File: config.mk
export PLATFORM = asap7
export DESIGN_NAME = gpio_input_cond
export DESIGN_NICKNAME = d
export VERILOG_FILES = /design/src/rtl/gpio_pkg.sv /design/src/rtl/gpio_debounce_bit.sv /design/src/rtl/gpio_input_cond.sv
export SDC_FILE = /design/constraint.sdc
export NUM_CORES = 1
export LEC_CHECK = 0
export ABC_CLOCK_PERIOD_IN_PS = 730
export BUFFER_PORTS_ARGS = -buffer_cell BUFx2_ASAP7_75t_R
export CAP_MARGIN = 15
export CORE_UTILIZATION = 50
export CORNER = TC
export DETAILED_ROUTE_END_ITERATION = 12
export PLACE_DENSITY = 0.7
export SLEW_MARGIN = 20
export SYNTH_ARGS = -nofsm -noshare
export SYNTH_HDL_FRONTEND = slang
export SYNTH_HIERARCHICAL = 1
export SYNTH_MINIMUM_KEEP_SIZE = 0
export SYNTH_SLANG_ARGS = --single-unit
File: constraint.sdc
# times in ps, capacitances in fF
create_clock -name clk -period 730 [get_ports clk]
set_clock_uncertainty 10 [all_clocks]
set_input_delay 109.5 -clock clk [delete_from_list [all_inputs] [get_ports clk]]
set_output_delay 109.5 -clock clk [all_outputs]
set_load 1 [all_outputs]
File: src/rtl/gpio_pkg.sv
// Shared constants, legal parameter ranges and sizing helper for the GPIO input conditioner.
// Latency: none (package only). Backpressure: not applicable.
// Build option GPIO_EDGE_DETECT_EN adds per-bit rise/fall pulses in the conditioner.
package gpio_pkg;

    localparam logic GPIO_TRI_INPUT      = 1'b1;
    localparam int   SYNC_STAGES_MIN     = 2;
    localparam int   SYNC_STAGES_MAX     = 4;
    localparam int   DEBOUNCE_CYCLES_MIN = 1;

    function automatic int clog2_f(input int value);
        int r;
        r = 0;
        for (int i = 0; i < 31; i++) begin
            if ((1 << i) < value) r = i + 1;
        end
        return r;
    endfunction

    function automatic bit params_legal(input int sync_stages, input int debounce_cycles);
        return (sync_stages >= SYNC_STAGES_MIN) && (sync_stages <= SYNC_STAGES_MAX) &&
               (debounce_cycles >= DEBOUNCE_CYCLES_MIN);
    endfunction

endpackage

File: src/rtl/gpio_debounce_bit.sv
// One GPIO bit: synchroniser chain, debounce counter, level flop (+ rise/fall with GPIO_EDGE_DETECT_EN).
// Latency: SYNC_STAGES + DEBOUNCE_CYCLES edges from pin step to level.
// Backpressure: none; chg_term is the combinational next^current change term.
module gpio_debounce_bit
    import gpio_pkg::*;
#(
    parameter int SYNC_STAGES     = 2,
    parameter int DEBOUNCE_CYCLES = 16
) (
    input  logic clk,
    input  logic rst,
    input  logic pin,
    input  logic tri_in,
    output logic level,
    output logic chg_term
`ifdef GPIO_EDGE_DETECT_EN
    ,
    output logic rise,
    output logic fall
`endif
);

    localparam int              CNT_W    = clog2_f(DEBOUNCE_CYCLES + 1);
    localparam logic [CNT_W-1:0] CNT_LAST = CNT_W'(DEBOUNCE_CYCLES - 1);

    logic [SYNC_STAGES-1:0] sync_q;
    logic [CNT_W-1:0]       cnt_q;
    logic [CNT_W-1:0]       cnt_d;
    logic                   level_d;
    logic                   sync_b;

    assign sync_b = sync_q[SYNC_STAGES-1];

    // Any matching sample clears the count, so only an unbroken mismatch run is accepted.
    always_comb begin
        level_d = level;
        cnt_d   = '0;
        if (tri_in != GPIO_TRI_INPUT) begin
            level_d = 1'b0;
        end else if (sync_b != level) begin
            if (cnt_q == CNT_LAST) level_d = sync_b;
            else                   cnt_d   = cnt_q + CNT_W'(1);
        end
    end

    assign chg_term = level_d ^ level;

    // The chain is never masked so it stays primed across direction changes.
    always_ff @(posedge clk or posedge rst) begin
        if (rst) begin
            sync_q <= '0;
            cnt_q  <= '0;
            level  <= 1'b0;
        end else begin
            sync_q <= {sync_q[SYNC_STAGES-2:0], pin};
            cnt_q  <= cnt_d;
            level  <= level_d;
        end
    end

`ifdef GPIO_EDGE_DETECT_EN
    always_ff @(posedge clk or posedge rst) begin
        if (rst) begin
            rise <= 1'b0;
            fall <= 1'b0;
        end else begin
            rise <= ~level & level_d;
            fall <= level & ~level_d;
        end
    end
`endif

endmodule

File: src/rtl/gpio_input_cond.sv
// Conditions async GPIO pins for up_gpio: sync, per-bit debounce, output masking, change pulse.
// Latency: SYNC_STAGES + DEBOUNCE_CYCLES edges pin-to-gpio_o; masking takes effect next edge.
// Backpressure: none. GPIO_EDGE_DETECT_EN adds gpio_rise/gpio_fall aligned with gpio_chg.
module gpio_input_cond
    import gpio_pkg::*;
#(
    parameter int GPIO_WIDTH      = 32,
    parameter int SYNC_STAGES     = 2,
    parameter int DEBOUNCE_CYCLES = 16
) (
    input  logic                  clk,
    input  logic                  rst,
    input  logic [GPIO_WIDTH-1:0] gpio_pin_i,
    input  logic [GPIO_WIDTH-1:0] gpio_t_i,
    output logic [GPIO_WIDTH-1:0] gpio_o,
    output logic                  gpio_chg
`ifdef GPIO_EDGE_DETECT_EN
    ,
    output logic [GPIO_WIDTH-1:0] gpio_rise,
    output logic [GPIO_WIDTH-1:0] gpio_fall
`endif
);

    if (!params_legal(SYNC_STAGES, DEBOUNCE_CYCLES)) begin : g_bad_params
        $error("gpio_input_cond: SYNC_STAGES must be 2..4 and DEBOUNCE_CYCLES >= 1");
    end

    logic [GPIO_WIDTH-1:0] chg_terms;

    for (genvar i = 0; i < GPIO_WIDTH; i++) begin : g_bit
        gpio_debounce_bit #(
            .SYNC_STAGES    (SYNC_STAGES),
            .DEBOUNCE_CYCLES(DEBOUNCE_CYCLES)
        ) u_bit (
            .clk     (clk),
            .rst     (rst),
            .pin     (gpio_pin_i[i]),
            .tri_in  (gpio_t_i[i]),
            .level   (gpio_o[i]),
            .chg_term(chg_terms[i])
`ifdef GPIO_EDGE_DETECT_EN
            ,
            .rise    (gpio_rise[i]),
            .fall    (gpio_fall[i])
`endif
        );
    end

    // Simultaneous changes on several bits collapse into one pulse.
    always_ff @(posedge clk or posedge rst) begin
        if (rst) gpio_chg <= 1'b0;
        else     gpio_chg <= |chg_terms;
    end

endmodule

File: asap7_excerpts/config.mk
# From asap7/config.mk (excerpt)
# The design's config.mk overrides what is set with ?=.
export DONT_USE_CELLS          = *x1p*_ASAP7* *xp*_ASAP7*
export DONT_USE_CELLS          += SDF* ICG*
export IO_PLACER_H             ?= M4
export IO_PLACER_V             ?= M5
export PLACE_DENSITY ?= 0.60
export MIN_ROUTING_LAYER       ?= M2
export MIN_CLK_ROUTING_LAYER   ?= M4
export MAX_ROUTING_LAYER       ?= M7
File: asap7_excerpts/tech.lef
# From asap7/lef/asap7_tech_1x_201209.lef (excerpt)
LAYER M2
  TYPE ROUTING ;
  DIRECTION HORIZONTAL ;
  WIDTH 0.018 ;
  PITCH 0.045 0.036 ;
END M2
LAYER M3
  TYPE ROUTING ;
  DIRECTION VERTICAL ;
  PITCH 0.036 ;
  WIDTH 0.018 ;
END M3
LAYER M4
  TYPE ROUTING ;
  DIRECTION HORIZONTAL ;
  PITCH 0.048 ;
  WIDTH 0.024 ;
END M4
LAYER M5
  TYPE ROUTING ;
  DIRECTION VERTICAL ;
  PITCH 0.048 ;
  WIDTH 0.024 ;
END M5
LAYER M6
  TYPE ROUTING ;
  DIRECTION HORIZONTAL ;
  PITCH 0.064 ;
  WIDTH 0.032 ;
END M6
LAYER M7
  TYPE ROUTING ;
  DIRECTION VERTICAL ;
  PITCH 0.064 ;
  WIDTH 0.032 ;
  TYPE ROUTING ;
  DIRECTION VERTICAL ;
END M7
# From asap7/lef/asap7sc7p5t_28_R_1x_220121a.lef (excerpt)
SITE asap7sc7p5t
  CLASS CORE ;
  SIZE 0.054 BY 0.270 ;
END asap7sc7p5t
File: asap7_excerpts/setRC.tcl
# From asap7/setRC.tcl (excerpt)
# Resistance in kohm and capacitance in fF, per um of wire. Final timing uses extracted values instead.
set_layer_rc -layer M2 -resistance 4.62311E-02 -capacitance 1.84542E-01
set_layer_rc -layer M3 -resistance 3.63251E-02 -capacitance 1.53955E-01
set_layer_rc -layer M4 -resistance 2.03083E-02 -capacitance 1.89434E-01
set_layer_rc -layer M5 -resistance 1.93005E-02 -capacitance 1.71593E-01
set_layer_rc -layer M6 -resistance 1.18619E-02 -capacitance 1.76146E-01
set_layer_rc -layer M7 -resistance 1.25311E-02 -capacitance 1.47030E-01
set_wire_rc -signal -resistance 3.23151E-02 -capacitance 1.73323E-01
set_wire_rc -clock -resistance 5.13971E-02 -capacitance 1.44549E-01
File: asap7_excerpts/cells.lib
/* Parts of the Liberty data used for synthesis and timing (excerpt, values as in the source).
   Cells: for some kinds of gate, the type with the most instances after synthesis (run 1). It also
   covers part of the worst setup path after synthesis (run 1). Delay tables are given for some arcs
   of that path, cut to the rows and columns near its slews and loads. Where several tables fit an
   arc's edges, the slowest sets its delay; tables that set no delay on this path are left out.
   Further tables are examples, with their first few index points only. Units and nominal
   conditions, the same in each file, are given once. Everything else is left out. */
/* asap7/lib/NLDM/asap7sc7p5t_AO_RVT_TT_nldm_211120.lib.gz */
library (asap7sc7p5t_AO_RVT_TT_nldm_211120) {
  delay_model : table_lookup;
  capacitive_load_unit (1,ff);
  leakage_power_unit : "1pW";
  time_unit : "1ps";
  voltage_unit : "1V";
  nom_temperature : 25;
  nom_voltage : 0.7;
  operating_conditions (PVT_0P7V_25C) {
    process : 1;
    temperature : 25;
    voltage : 0.7;
  }
  lu_table_template (delay_template_7x7_x1) {
    variable_1 : input_net_transition;
    variable_2 : total_output_net_capacitance;
  }
  cell (AO32x2_ASAP7_75t_R) {
    area : 0.13122;
    pin (Y) {
      direction : output;
      function : "(A1 * A2 * A3) + (B1 * B2)";
      timing () {
        related_pin : "A3";
        timing_sense : positive_unate;
        timing_type : combinational;
        when : "(A1 * A2 * B1 * !B2)";
        cell_fall (delay_template_7x7_x1) {
          index_1 ("5, 10, 20");
          index_2 ("1.44, 2.88, 5.76");
          values ( \
            "37.0241, 41.0863, 47.573", \
            "38.4512, 42.5124, 48.9988", \
            "41.1204, 45.1807, 51.6624" \
          );
        }
      }
    }
    pin (A1) {
      direction : input;
      capacitance : 0.508399;
    }
    pin (A2) {
      direction : input;
      capacitance : 0.416656;
    }
    pin (A3) {
      direction : input;
      capacitance : 0.463995;
    }
    pin (B1) {
      direction : input;
      capacitance : 0.444464;
    }
    pin (B2) {
      direction : input;
      capacitance : 0.401344;
    }
  }
}
/* asap7/lib/NLDM/asap7sc7p5t_INVBUF_RVT_TT_nldm_220122.lib.gz */
library (asap7sc7p5t_INVBUF_RVT_TT_nldm_211120) {
  cell (INVx1_ASAP7_75t_R) {
    area : 0.04374;
    leakage_power () {
      value : 51.1588;
    }
    pin (Y) {
      direction : output;
      function : "!A";
    }
    pin (A) {
      direction : input;
      capacitance : 0.619928;
    }
  }
}
/* asap7/lib/NLDM/asap7sc7p5t_SEQ_RVT_TT_nldm_220123.lib */
library (asap7sc7p5t_SEQ_RVT_TT_nldm_220123) {
  power_lut_template (passive_power_template_7x1) {
    variable_1 : input_transition_time;
  }
  cell (DFFASRHQNx1_ASAP7_75t_R) {
    area : 0.37908;
    leakage_power () {
      value : 288.555;
    }
    pin (QN) {
      direction : output;
      function : "IQN";
    }
    pin (CLK) {
      direction : input;
      capacitance : 0.462899;
      internal_power () {
        when : "(!D * !RESETN * !SETN * !QN)";
        rise_power (passive_power_template_7x1) {
          index_1 ("5, 10");
          values ( \
            "0.267014, 0.264108" \
          );
        }
      }
    }
    pin (D) {
      direction : input;
      capacitance : 0.561679;
    }
    pin (RESETN) {
      direction : input;
      capacitance : 0.73979;
    }
    pin (SETN) {
      direction : input;
      capacitance : 1.07945;
    }
    ff (IQN,IQNN) {
      clear : "!SETN";
      clocked_on : "CLK";
      next_state : "!D";
      preset : "!RESETN";
    }
  }
}
/* asap7/lib/NLDM/asap7sc7p5t_SIMPLE_RVT_TT_nldm_211120.lib.gz */
library (asap7sc7p5t_SIMPLE_RVT_TT_nldm_211120) {
  lu_table_template (delay_template_7x7_x1) {
    variable_1 : input_net_transition;
    variable_2 : total_output_net_capacitance;
  }
  cell (AND3x1_ASAP7_75t_R) {
    area : 0.08748;
    leakage_power () {
      value : 100.76;
    }
    pin (Y) {
      direction : output;
      function : "(A * B * C)";
      timing () {
        related_pin : "B";
        timing_sense : positive_unate;
        timing_type : combinational;
        cell_fall (delay_template_7x7_x1) {
          index_1 ("5, 10, 20");
          index_2 ("0.72, 1.44");
          values ( \
            "14.5214, 17.1845", \
            "16.3601, 19.0343", \
            "19.7583, 22.4385" \
          );
        }
      }
    }
    pin (A) {
      direction : input;
      capacitance : 0.589755;
    }
    pin (B) {
      direction : input;
      capacitance : 0.553015;
    }
    pin (C) {
      direction : input;
      capacitance : 0.55229;
    }
  }
  cell (OR4x1_ASAP7_75t_R) {
    area : 0.10206;
    pin (Y) {
      direction : output;
      function : "(A) + (B) + (C) + (D)";
      timing () {
        related_pin : "D";
        timing_sense : positive_unate;
        timing_type : combinational;
        cell_fall (delay_template_7x7_x1) {
          index_1 ("5, 10, 20");
          index_2 ("0.72, 1.44, 2.88");
          values ( \
            "36.674, 40.7448, 47.3437", \
            "37.6846, 41.7428, 48.3407", \
            "39.549, 43.6281, 50.2253" \
          );
        }
      }
    }
    pin (A) {
      direction : input;
      capacitance : 0.596175;
    }
    pin (B) {
      direction : input;
      capacitance : 0.551855;
    }
    pin (C) {
      direction : input;
      capacitance : 0.547777;
    }
    pin (D) {
      direction : input;
      capacitance : 0.567232;
    }
  }
  cell (OR5x1_ASAP7_75t_R) {
    area : 0.11664;
    pin (Y) {
      direction : output;
      function : "(A) + (B) + (C) + (D) + (E)";
      timing () {
        related_pin : "E";
        timing_sense : positive_unate;
        timing_type : combinational;
        cell_fall (delay_template_7x7_x1) {
          index_1 ("10, 20");
          index_2 ("0.72, 1.44, 2.88");
          values ( \
            "46.5301, 51.051, 58.3369", \
            "48.4148, 52.9409, 60.2208" \
          );
        }
      }
    }
    pin (A) {
      direction : input;
      capacitance : 0.516661;
    }
    pin (B) {
      direction : input;
      capacitance : 0.469667;
    }
    pin (C) {
      direction : input;
      capacitance : 0.468006;
    }
    pin (D) {
      direction : input;
      capacitance : 0.468636;
    }
    pin (E) {
      direction : input;
      capacitance : 0.505944;
    }
  }
  cell (XOR2x2_ASAP7_75t_R) {
    area : 0.16038;
    leakage_power () {
      value : 239.295;
    }
    pin (Y) {
      direction : output;
      function : "(A * !B) + (!A * B)";
    }
    pin (A) {
      direction : input;
      capacitance : 0.920837;
    }
    pin (B) {
      direction : input;
      capacitance : 0.972031;
    }
  }
}
; ---- Cells and area after synthesis (run 1), for the excerpt's cell types
[synth_cells_by_type]
columns = lib_cell, count, total_area_um2
row1 = DFFASRHQNx1, 257, 97.424
row2 = INVx1, 194, 8.486
row3 = AND3x1, 192, 16.796
row4 = XOR2x2, 64, 10.264
row5 = AO32x2, 32, 4.199
row6 = OR4x1, 5, 0.510
row7 = OR5x1, 4, 0.467
row8 = types not in the excerpt (8), 321, 29.904
row9 = all cells, 1069, 168.049

; ---- Cell delays on the worst setup path before layout (run 1)
; OpenSTA, ideal clock, no wires.
[synth_path_start]
path_kind = input -> register
input_arrival_ps = 109.5
[synth_arcs]
columns = lib_cell, pins, edge_in_out, input_transition_ps, output_load_fF, arc_delay_ps
row1 = AND3x1, B -> Y, fall -> fall, 0.0, 0.46, 11.7
row2 = AO32x2, A3 -> Y, fall -> fall, 7.5, 0.57, 35.3
row3 = OR4x1, D -> Y, fall -> fall, 11.7, 0.51, 36.8
row4 = OR5x1, E -> Y, fall -> fall, 12.5, 0.57, 46.0
row5 = OR4x1, D -> Y, fall -> fall, 15.0, 0.56, 37.7
[synth_capture]
arrival_time_ps = 277.0
required_time_ps = 711.5
slack_ps = 434.5

==> results.tsv, run 1 <==
metric	value	unit
DRC Markers	0	
DP HPWL	2.003	mm
# port buffers	98	
crit-path cells	INVx1 -> BUFx2	
Final Worst Setup Slack	391.7	ps
Via density	6.585	
GR Overflow Total	0	
Yosys top cell by area	DFFASRHQNx1	
Slowest-stage cell, CP	DFFASRHQNx1	
Tmin final	338.3	ps
fillers	1693	
setup_tns	0	ps
final worst path period share	46.34	%
Buf/Inv on CP	2	
RSZ-0062 raised after global routing	false	
Tot Pwr	682.7	uW
CP top delay family	flip-flops	
number of max-cap violations	0	
die area	413.4	sq um
WP data required	611	ps
clock sink count	257	
P_leak	0.1274	uW
Yosys reg bits	257	
Int Pwr	493.6	uW
Setup Slack @ Placement	393.5	ps
Worst VDD drop	1.069	mV
Slew Limit Headroom	48.03	%
first-pass GRT wire length	4.489	mm
slowest cell delay on critical path	73	ps
clk buf depth	3	
1st-pass router iterations	4	
largest net degree at the start of global routing	34	
area of the core	331.2	sq um
Post-CTS Resized	0	
Logic pwr share	9.2	%
nets	1522	
Routed Wire Length	2.701	mm
XOR/XNOR Fraction of Synth Area	6.108	%
M3 routed WL	1.297	mm
post-synth cell types	15	
endpoint type of the worst setup path	primary output	
Layout area overhead	18.47	%
status	completed	
main combinational cell family by area after synthesis	simple AND/OR/NAND/NOR gates	
Post-Syn Instances	1069	
final setup violating endpoints	0	
PwrDens	3429	nW/um^2
WL/cell	1.677	microns
crit path max fanout	4	
Simple-Gate Fraction of Synth Area	21.13	%
sequential share of the synthesized area	57.97	%
Slew Viols, Final	0	
vias in the first global route	9881	
cell count after placement	1525	
Starting Density	50.75	%
CP arrival	219	ps
Worst Hold Class	in2reg	
share of cells above drive strength 1	25.46	%
DIE HEIGHT	20.33	microns
area of the mapped netlist	168.0	sq um
Max Fclk	2.956	GHz
wire length on M2	1.035	mm
Yosys Warn Count	64	
Slew @ Worst Pin	166.3	ps
Row Count	67	
routability congestion estimate	0.5522	
number of nets with antenna violations after routing	0	
TritonCTS Buffers	31	
CTS Root Buffer Type	BUFx4	
final hold violations	0	
Sw Ratio	27.68	%
Synth area leaders	DFFASRHQNx1, AND3x1, XOR2x2	
Net Sw Power	189.0	uW
DRT iter0 DRCs	260	
Reg power frac	41.4	%
WL M4	265	microns
WS Path Type	reg2out	
CTS tree	done	
Compound-Gate Fraction of Synth Area	8.884	%
area fraction of the dominant cell type after synthesis	57.97	%
clk slew on worst S/H paths	16	ps
Worst-Skew Late Latency	102	ps
adder-cell share of the synthesized area	0	%
Mean Syn Cell Area	0.1572	sq um
die span in x	20.33	microns
clock share of power	49.5	%
GRT Resource Usage Total	7.972	%
fin cells	1611	
Clock H-tree levels	1	
via count	10610	
Ports	99	
Critical Path Source Type	flip-flop	
Antenna Cells	0	
-- flip-flops by register name, indices dropped and copies added (netlist names) --
name,cells
g_bit.u_bit/level,32
gpio_chg,1
g_bit.u_bit/cnt_q,160
g_bit.u_bit/sync_q,64
-- area by class of cell --
class / instances / area (sq um) / area share (%)
tie: 257 / 11.24 / 5.646
clock buffer: 53 / 7.786 / 3.911
tap: 134 / 3.907 / 1.963
sequential: 257 / 97.42 / 48.93
multi-input combinational: 585 / 60.70 / 30.49
inverter: 194 / 8.486 / 4.262
clock inverter: 1 / 0.07290 / 0.03662
timing repair buffer: 130 / 9.477 / 4.760
-- placed cells by master, fill, tap and decap left out, drive strengths merged, types with 32 or more instances in the layout --
master     count
NAND2         64
DFFASRHQN    257
AND3         192
OA21          32
BUF          183
XOR2          64
INV          195
OAI21         64
OR3           32
TIEHI        257
OR4           37
AND2          32
NOR2          32
AO32          32
-- per-stage QoR --
step	hold slack, ps	util, %	area (sq um)
final	15.36	60.12	199.1
after global routing	7.138	60.12	199.1
after CTS	10.57	60.12	199.1
after detailed placement	37.14	57.04	188.9
after global placement	36.64	57.04	188.9
after floorplan	36.63	-	177.8
-- what timing repair did --
item / in CTS / in global routing
setup buffers: 0 / 0
hold buffers: 32 / 0
hold endpoints to repair: 32 / 0
-- worst paths after layout --
kind / endpoint / slack (ps) / cells after the start / startpoint
setup reg to reg: gpio_chg / 415 / 6 / g_bit[19].u_bit/cnt_q[0]
hold / removal: g_bit[31].u_bit/sync_q[0] / 15 / 2 / gpio_pin_i[31]
setup / recovery: gpio_o[7] / 392 / 2 / g_bit[7].u_bit/level
max in group asynchronous: g_bit[22].u_bit/level / 576 / 2 / rst
min in group asynchronous: gpio_chg / 58 / 2 / rst
hold reg to reg: g_bit[8].u_bit/sync_q[1] / 33 / 1 / g_bit[8].u_bit/sync_q[0]
-- per-layer routing --
| layer | part of all wire [%] | track usage [%] | vias to the layer above |
|---|---|---|---|
| M2 | 38 | 19.27 | 5972 |
| M5 | 3.8 | 2.084 | 0 |
| M4 | 9.8 | 2.262 | 84 |
| M1 | - | - | 4018 |
| M3 | 48 | 15.74 | 535 |
| M6 | 0 | 0 | 0 |
| M7 | 0 | 0 | - |
-- logic make-up (layout without fill, tap and decap cells) --
| group | Yosys count | in the layout |
|---|---|---|
| xor+xnor | 64 | 64 |
| compound gates | 128 | 128 |
| buf+inv | 194 | 378 |
| other cells | 33 | 257 |
| simple gates | 393 | 393 |
| flops | 257 | 257 |
-- cell usage after synthesis --
library cell,number
OR5x1,4
AO32x2,32
TIEHIx1,33
OR4x1,5
OR3x1,32
XOR2x2,64
DFFASRHQNx1,257
AND3x1,192
OR4x2,32
NAND2x1,64
OA21x2,32
AND2x2,32
OAI21x1,64
INVx1,194
NOR2x1,32
-- power by group through the flow --
stage	combinational [uW]	sequential [uW]	clock [uW]
finish	62.7	282	338
global route	66.8	283	357
CTS	62.4	282	344
detailed placement	59.3	288	0
global placement	58.6	288	0
floorplan	45.3	287	0
(Power assumes the default switching activity.)
==> run 2, diff against run 1 <==
--- a/config.mk
+++ b/config.mk
@@ -5,13 +5,14 @@
 export SDC_FILE = /design/constraint.sdc
 export NUM_CORES = 1
 export LEC_CHECK = 0
-export ABC_CLOCK_PERIOD_IN_PS = 730
+export ABC_AREA = 1
+export ABC_CLOCK_PERIOD_IN_PS = 300
 export BUFFER_PORTS_ARGS = -buffer_cell BUFx2_ASAP7_75t_R
 export CAP_MARGIN = 15
 export CORE_UTILIZATION = 50
 export CORNER = TC
 export DETAILED_ROUTE_END_ITERATION = 12
-export PLACE_DENSITY = 0.7
+export PLACE_DENSITY = 0.72
 export SLEW_MARGIN = 20
 export SYNTH_ARGS = -nofsm -noshare
 export SYNTH_HDL_FRONTEND = slang
==> constraint.sdc (replaced) <==
# times in ps, capacitances in fF
create_clock -name clk -period 300 [get_ports clk]
set_clock_uncertainty 10 [all_clocks]
set_input_delay 45 -clock clk [delete_from_list [all_inputs] [get_ports clk]]
set_output_delay 45 -clock clk [all_outputs]
set_load 1 [all_outputs]
==> results.tsv, run 2 <==
metric	value	unit
WS Path Type	reg2reg	
RSZ-0062 raised after global routing	true	
Slew Limit Headroom	48.51	%
share of cells above drive strength 1	36.49	%
largest net degree at the start of global routing	34	
final core occ	63.38	%
PwrDens	7131	nW/um^2
GR Overflow Total	0	
CTS tree	done	
Tmin final	297.1	ps
endpoint type of the worst setup path	flip-flop	
status	completed	
worst reg2reg setup slack	3	ps
most frequent cells in the layout	BUFx2, DFFASRHQNx1, TIEHIx1	
CP arrival	361	ps
final worst path period share	99.03	%
Yosys Warn Count	64	
Simple-Gate Fraction of Synth Area	37.06	%
area of the mapped netlist	196.5	sq um
Setup Slack @ Placement	0.8774	ps
Antenna Cells	0	
adder-cell share of the synthesized area	0	%
Starting Density	50.44	%
Via density	5.861	
Yosys reg bits	257	
Worst Hold Class	in2reg	
vias in the first global route	12230	
fillers	1904	
1st-pass router iterations	4	
Routed Wire Length	3.134	mm
first-pass GRT wire length	5.385	mm
GRT Resource Usage Total	8.258	%
die span in x	21.82	microns
final setup violating endpoints	0	
Row Count	73	
number of nets with antenna violations after routing	0	
area fraction of the dominant cell type after synthesis	49.58	%
Final Worst Setup Slack	2.895	ps
CTS Root Buffer Type	BUFx4	
Most flops, register	g_bit.u_bit/cnt_q	
Worst-Skew Late Latency	95	ps
DP HPWL	2.252	mm
main combinational cell family by area after synthesis	simple AND/OR/NAND/NOR gates	
Post-Syn Instances	1315	
number of max-cap violations	0	
Tot Pwr	1761	uW
Async S/R FF share, synth	100.0	%
Layout area overhead	25.65	%
crit path max fanout	3	
WL/cell	1.485	microns
TritonCTS Buffers	34	
Largest register FFs	160	
Slew @ Worst Pin	164.8	ps
Top Registers	g_bit.u_bit/cnt_q (160), g_bit.u_bit/sync_q (64), g_bit.u_bit/level (32)	
Worst VDD drop	2.528	mV
DRC Markers	0	
synth cell count leaders	DFFASRHQNx1, INVx1, NAND2x1	
Main synth FF type	DFFASRHQNx1	
clk slew on worst S/H paths	15	ps
commonest non-fill, non-tap cell in the layout	BUFx2	
Max Fclk	3.366	GHz
Compound-Gate Fraction of Synth Area	6.648	%
final hold violations	0	
die area	476.2	sq um
most numerous cell in the Yosys netlist	DFFASRHQNx1	
cell count after placement	1815	
Mean Syn Cell Area	0.1494	sq um
via count	12370	
fin cells	2111	
Slew Viols, Final	0	
Clock H-tree levels	2	
# port buffers	98	
DRT iter0 DRCs	157	
post-synth cell types	15	
Yosys top cell by area	DFFASRHQNx1	
WP data required	364	ps
Synth area leaders	DFFASRHQNx1, NOR2x2, NAND2x1	
clk buf depth	3	
Critical Path Source Type	flip-flop	
P_leak	0.1775	uW
nets	2005	
routability congestion estimate	0.5352	
area of the core	389.5	sq um
clock sink count	257	
sequential share of the synthesized area	49.58	%
XOR/XNOR Fraction of Synth Area	0	%
Ports	99	
DIE HEIGHT	21.82	microns
run 2: metal layers:
metal  part of all wire, %  up-vias  global-route usage, %  routed length, microns
M1                       -     4989                      -                       -
M2                      38     6853                  18.39                    1188
M3                      52      417                  17.62                    1636
M4                     6.3      114                  1.863                     196
M5                     3.6        0                  2.492                     113
M6                       0        0                      0                       0
M7                       0        -                      0                       0
run 2: cell families (layout without fill, tap and decap cells):
logic type,Yosys count,count (layout)
buffers and inverters,258,684
AO/OA/AOI/OAI,96,96
AND/OR/NAND/NOR,671,671
flip-flops,257,257
other,33,257
run 2: path summary, 6_finish.rpt:
path | start | to | cells after the start
setup / recovery | g_bit[22].u_bit/cnt_q[1] | gpio_chg | 11
hold / removal | gpio_t_i[16] | g_bit[16].u_bit/cnt_q[4] | 5
setup reg to reg | g_bit[22].u_bit/cnt_q[1] | gpio_chg | 11
hold reg to reg | g_bit[7].u_bit/sync_q[0] | g_bit[7].u_bit/sync_q[1] | 1
max in group asynchronous | rst | g_bit[12].u_bit/cnt_q[0] | 3
min in group asynchronous | rst | gpio_chg | 3
run 2: stage by stage:
| step | instance area (sq um) | hold WS (ps) | setup TNS (ps) |
|---|---|---|---|
| floorplan | 206.3 | 17.37 | 0 |
| global placement | 220.5 | 36.73 | 0 |
| detailed placement | 220.5 | 37.15 | 0 |
| CTS | 244.4 | 0.03958 | 0 |
| global route | 246.9 | 0.005537 | -8.698 |
| finish | 246.9 | 6.006 | 0 |
run 2: repair_timing:
item | CTS | global route
setup buffers | 15 | 24
setup endpoints to repair | 1 | 3
hold endpoints to repair | 225 | 11
hold buffers | 189 | 6
pin swaps | 3 | 11
gates resized for setup | 0 | 0
run 2: where the power goes:
group	total (uW)	internal (uW)	switching, uW
Clock	897	531	367
Combinational	176	75.5	100
Sequential	688	658	29.1
Total	1760	1260	496
run 2: worst max-delay path, stage by stage, from the launching register on:
cell and delay (ps):
DFFASRHQNx1 71, NOR2x2 23, BUFx3 23, NAND3x1 10, AOI21x1 18, AOI21x1 19
NOR2x2 12, NOR2x1 16, NAND2x1 23, NOR2x1 18, AND2x4 22, NAND2x2 10
run 2: final cells by class:
type	instances	area, sq um	area share, %
clock inverters	2	0.1458	0.05905
multi-input cells	767	85.88	34.78
tie cells	257	11.24	4.553
repair buffers	364	27.57	11.17
clock buffers	60	8.631	3.496
flip-flops and latches	257	97.42	39.46
inverters	258	11.75	4.760
well taps	146	4.257	1.724
==> run 3, diff against run 2 <==
--- a/config.mk
+++ b/config.mk
@@ -12,7 +12,7 @@
 export CORE_UTILIZATION = 50
 export CORNER = TC
 export DETAILED_ROUTE_END_ITERATION = 12
-export PLACE_DENSITY = 0.72
+export PLACE_DENSITY = 0.76
 export SLEW_MARGIN = 20
 export SYNTH_ARGS = -nofsm -noshare
 export SYNTH_HDL_FRONTEND = slang
==> results.tsv, run 3 (synthesis gave the netlist of run 2 again) <==
metric	value	unit
clk buf depth	3	
DRC Markers	0	
via count	12300	
Slowest-stage cell, CP	DFFASRHQNx1	
crit path max fanout	3	
DP HPWL	2.235	mm
commonest non-fill, non-tap cell in the layout	BUFx2	
Worst VDD drop	2.701	mV
Tot Pwr	1729	uW
GRT Resource Usage Total	8.178	%
die area	476.2	sq um
status	completed	
DP Area	220.8	sq um
wire length on M2	1.115	mm
Setup Slack @ Placement	4.014	ps
final core occ	62.98	%
area of the multi-input gates	85.88	sq um
Largest register FFs	160	
crit-path cells	NOR2x2 -> NAND2x2 -> NOR2x2 -> NAND2x2 -> AOI21x1 -> NOR2x2 -> NOR2x1 -> NAND2x1 -> NOR2x1 -> AND2x4 -> NAND2x2	
DRT iter0 DRCs	142	
Slew @ Worst Pin	169.2	ps
GR Overflow Total	0	
WL/cell	1.483	microns
post-route cell area	245.4	sq um
clock sink count	257	
# port buffers	98	
final setup violating endpoints	0	
Top Registers	g_bit.u_bit/cnt_q (160), g_bit.u_bit/sync_q (64), g_bit.u_bit/level (32)	
number of max-cap violations	0	
M3 routed WL	1.681	mm
CP top delay family	simple AND/OR/NAND/NOR gates	
WP data required	365	ps
vias in the first global route	12250	
Starting Density	50.44	%
Ports	99	
WS Path Type	reg2reg	
endpoint type of the worst setup path	flip-flop	
TritonCTS Buffers	34	
DIE HEIGHT	21.82	microns
die span in x	21.82	microns
slowest cell delay on critical path	69	ps
final hold violations	0	
Levels on crit path	11	
area of the core	389.5	sq um
Layout area overhead	24.86	%
Via density	5.864	
Slew Viols, Final	0	
1st-pass router iterations	4	
Clock H-tree levels	2	
Routed Wire Length	3.110	mm
largest net degree at the start of global routing	34	
RSZ-0062 raised after global routing	true	
Antenna Cells	0	
Critical Path Source Type	flip-flop	
clk slew on worst S/H paths	16	ps
WL M4	188	microns
P_leak	0.1743	uW
Max Fclk	3.407	GHz
Worst-Skew Late Latency	96	ps
Most flops, register	g_bit.u_bit/cnt_q	
hold slack	6.985	ps
CP arrival	359	ps
final worst path period share	97.85	%
flip-flop and latch area	97.42	sq um
most frequent cells in the layout	BUFx2, DFFASRHQNx1, TIEHIx1	
CTS Root Buffer Type	BUFx4	
Worst Hold Class	in2reg	
first-pass GRT wire length	5.337	mm
PwrDens	7048	nW/um^2
Final Worst Setup Slack	6.456	ps
Tmin final	293.5	ps
routability congestion estimate	0.5442	
Buf/Inv on CP	0	
reg2reg path depth	11	
Slew Limit Headroom	47.14	%
nets	1993	
number of nets with antenna violations after routing	0	
share of cells above drive strength 1	36.03	%
Hold Path Depth	5	
Row Count	73	
CTS tree	done	
fillers	1852	
[run 3: changes by cell type in the layout (fill, tap and decap cells not counted)]
cell | before | now
BUFx2 | 308 | 319
INVx3 | 2 | 1
BUFx8 | 39 | 37
BUFx3 | 71 | 49
[run 3: worst reg2reg max path: cells and delay by family, from the launching register on]
family | cells | stage delay (ps)
AND/OR/NAND/NOR | 10 | 177
flip-flops | 1 | 69
AO/OA/AOI/OAI | 1 | 18
[run 3: metal layers]
| layer | global-route usage (%) | vias up | share of wire [%] |
|---|---|---|---|
| M7 | 0 | - | 0 |
| M6 | 0 | 0 | 0 |
| M5 | 2.694 | 0 | 4.0 |
| M4 | 1.855 | 109 | 6.0 |
| M3 | 18.03 | 441 | 54 |
| M2 | 17.28 | 6783 | 36 |
| M1 | - | 4963 | - |
[run 3: cell type report]
class,count,area share (%)
sequential,257,39.71
tap,146,1.735
inverter,258,4.790
clock buffer,59,3.405
tie,257,4.582
multi-input combinational,767,35.00
clock inverter,1,0.02971
timing repair buffer,352,10.75
[run 3: power breakdown]
part,switching (uW),total [uW],internal (uW),leakage (uW)
registers,30.1,689,659,0.0393
logic,99.2,172,72.7,0.124
clock network,358,868,510,0.0109
total,487,1730,1240,0.174
[run 3: repair_timing]
item                       CTS  global route
pin swaps                    1             4
hold endpoints to repair   225            24
hold buffers               190            15
setup buffers                0            13
gates resized for setup      0             0
setup endpoints to repair    1             4
[run 3: final timing paths]
kind / startpoint / endpoint / slack, ps
max: g_bit[9].u_bit/cnt_q[0] / gpio_chg / 6
min reg2reg: g_bit[6].u_bit/sync_q[0] / g_bit[6].u_bit/sync_q[1] / 32
min: gpio_t_i[4] / g_bit[4].u_bit/cnt_q[2] / 7
max reg2reg: g_bit[9].u_bit/cnt_q[0] / gpio_chg / 6
max in group asynchronous: rst / g_bit[25].u_bit/level / 184
min in group asynchronous: rst / gpio_chg / 14
[run 3: stage by stage]
step                      TNS (ps)  instances
final                            0       2097
after global routing        -6.586       2097
after CTS                        0       2069
after detailed placement         0       1819
after global placement           0       1819
after floorplan                  0       1539
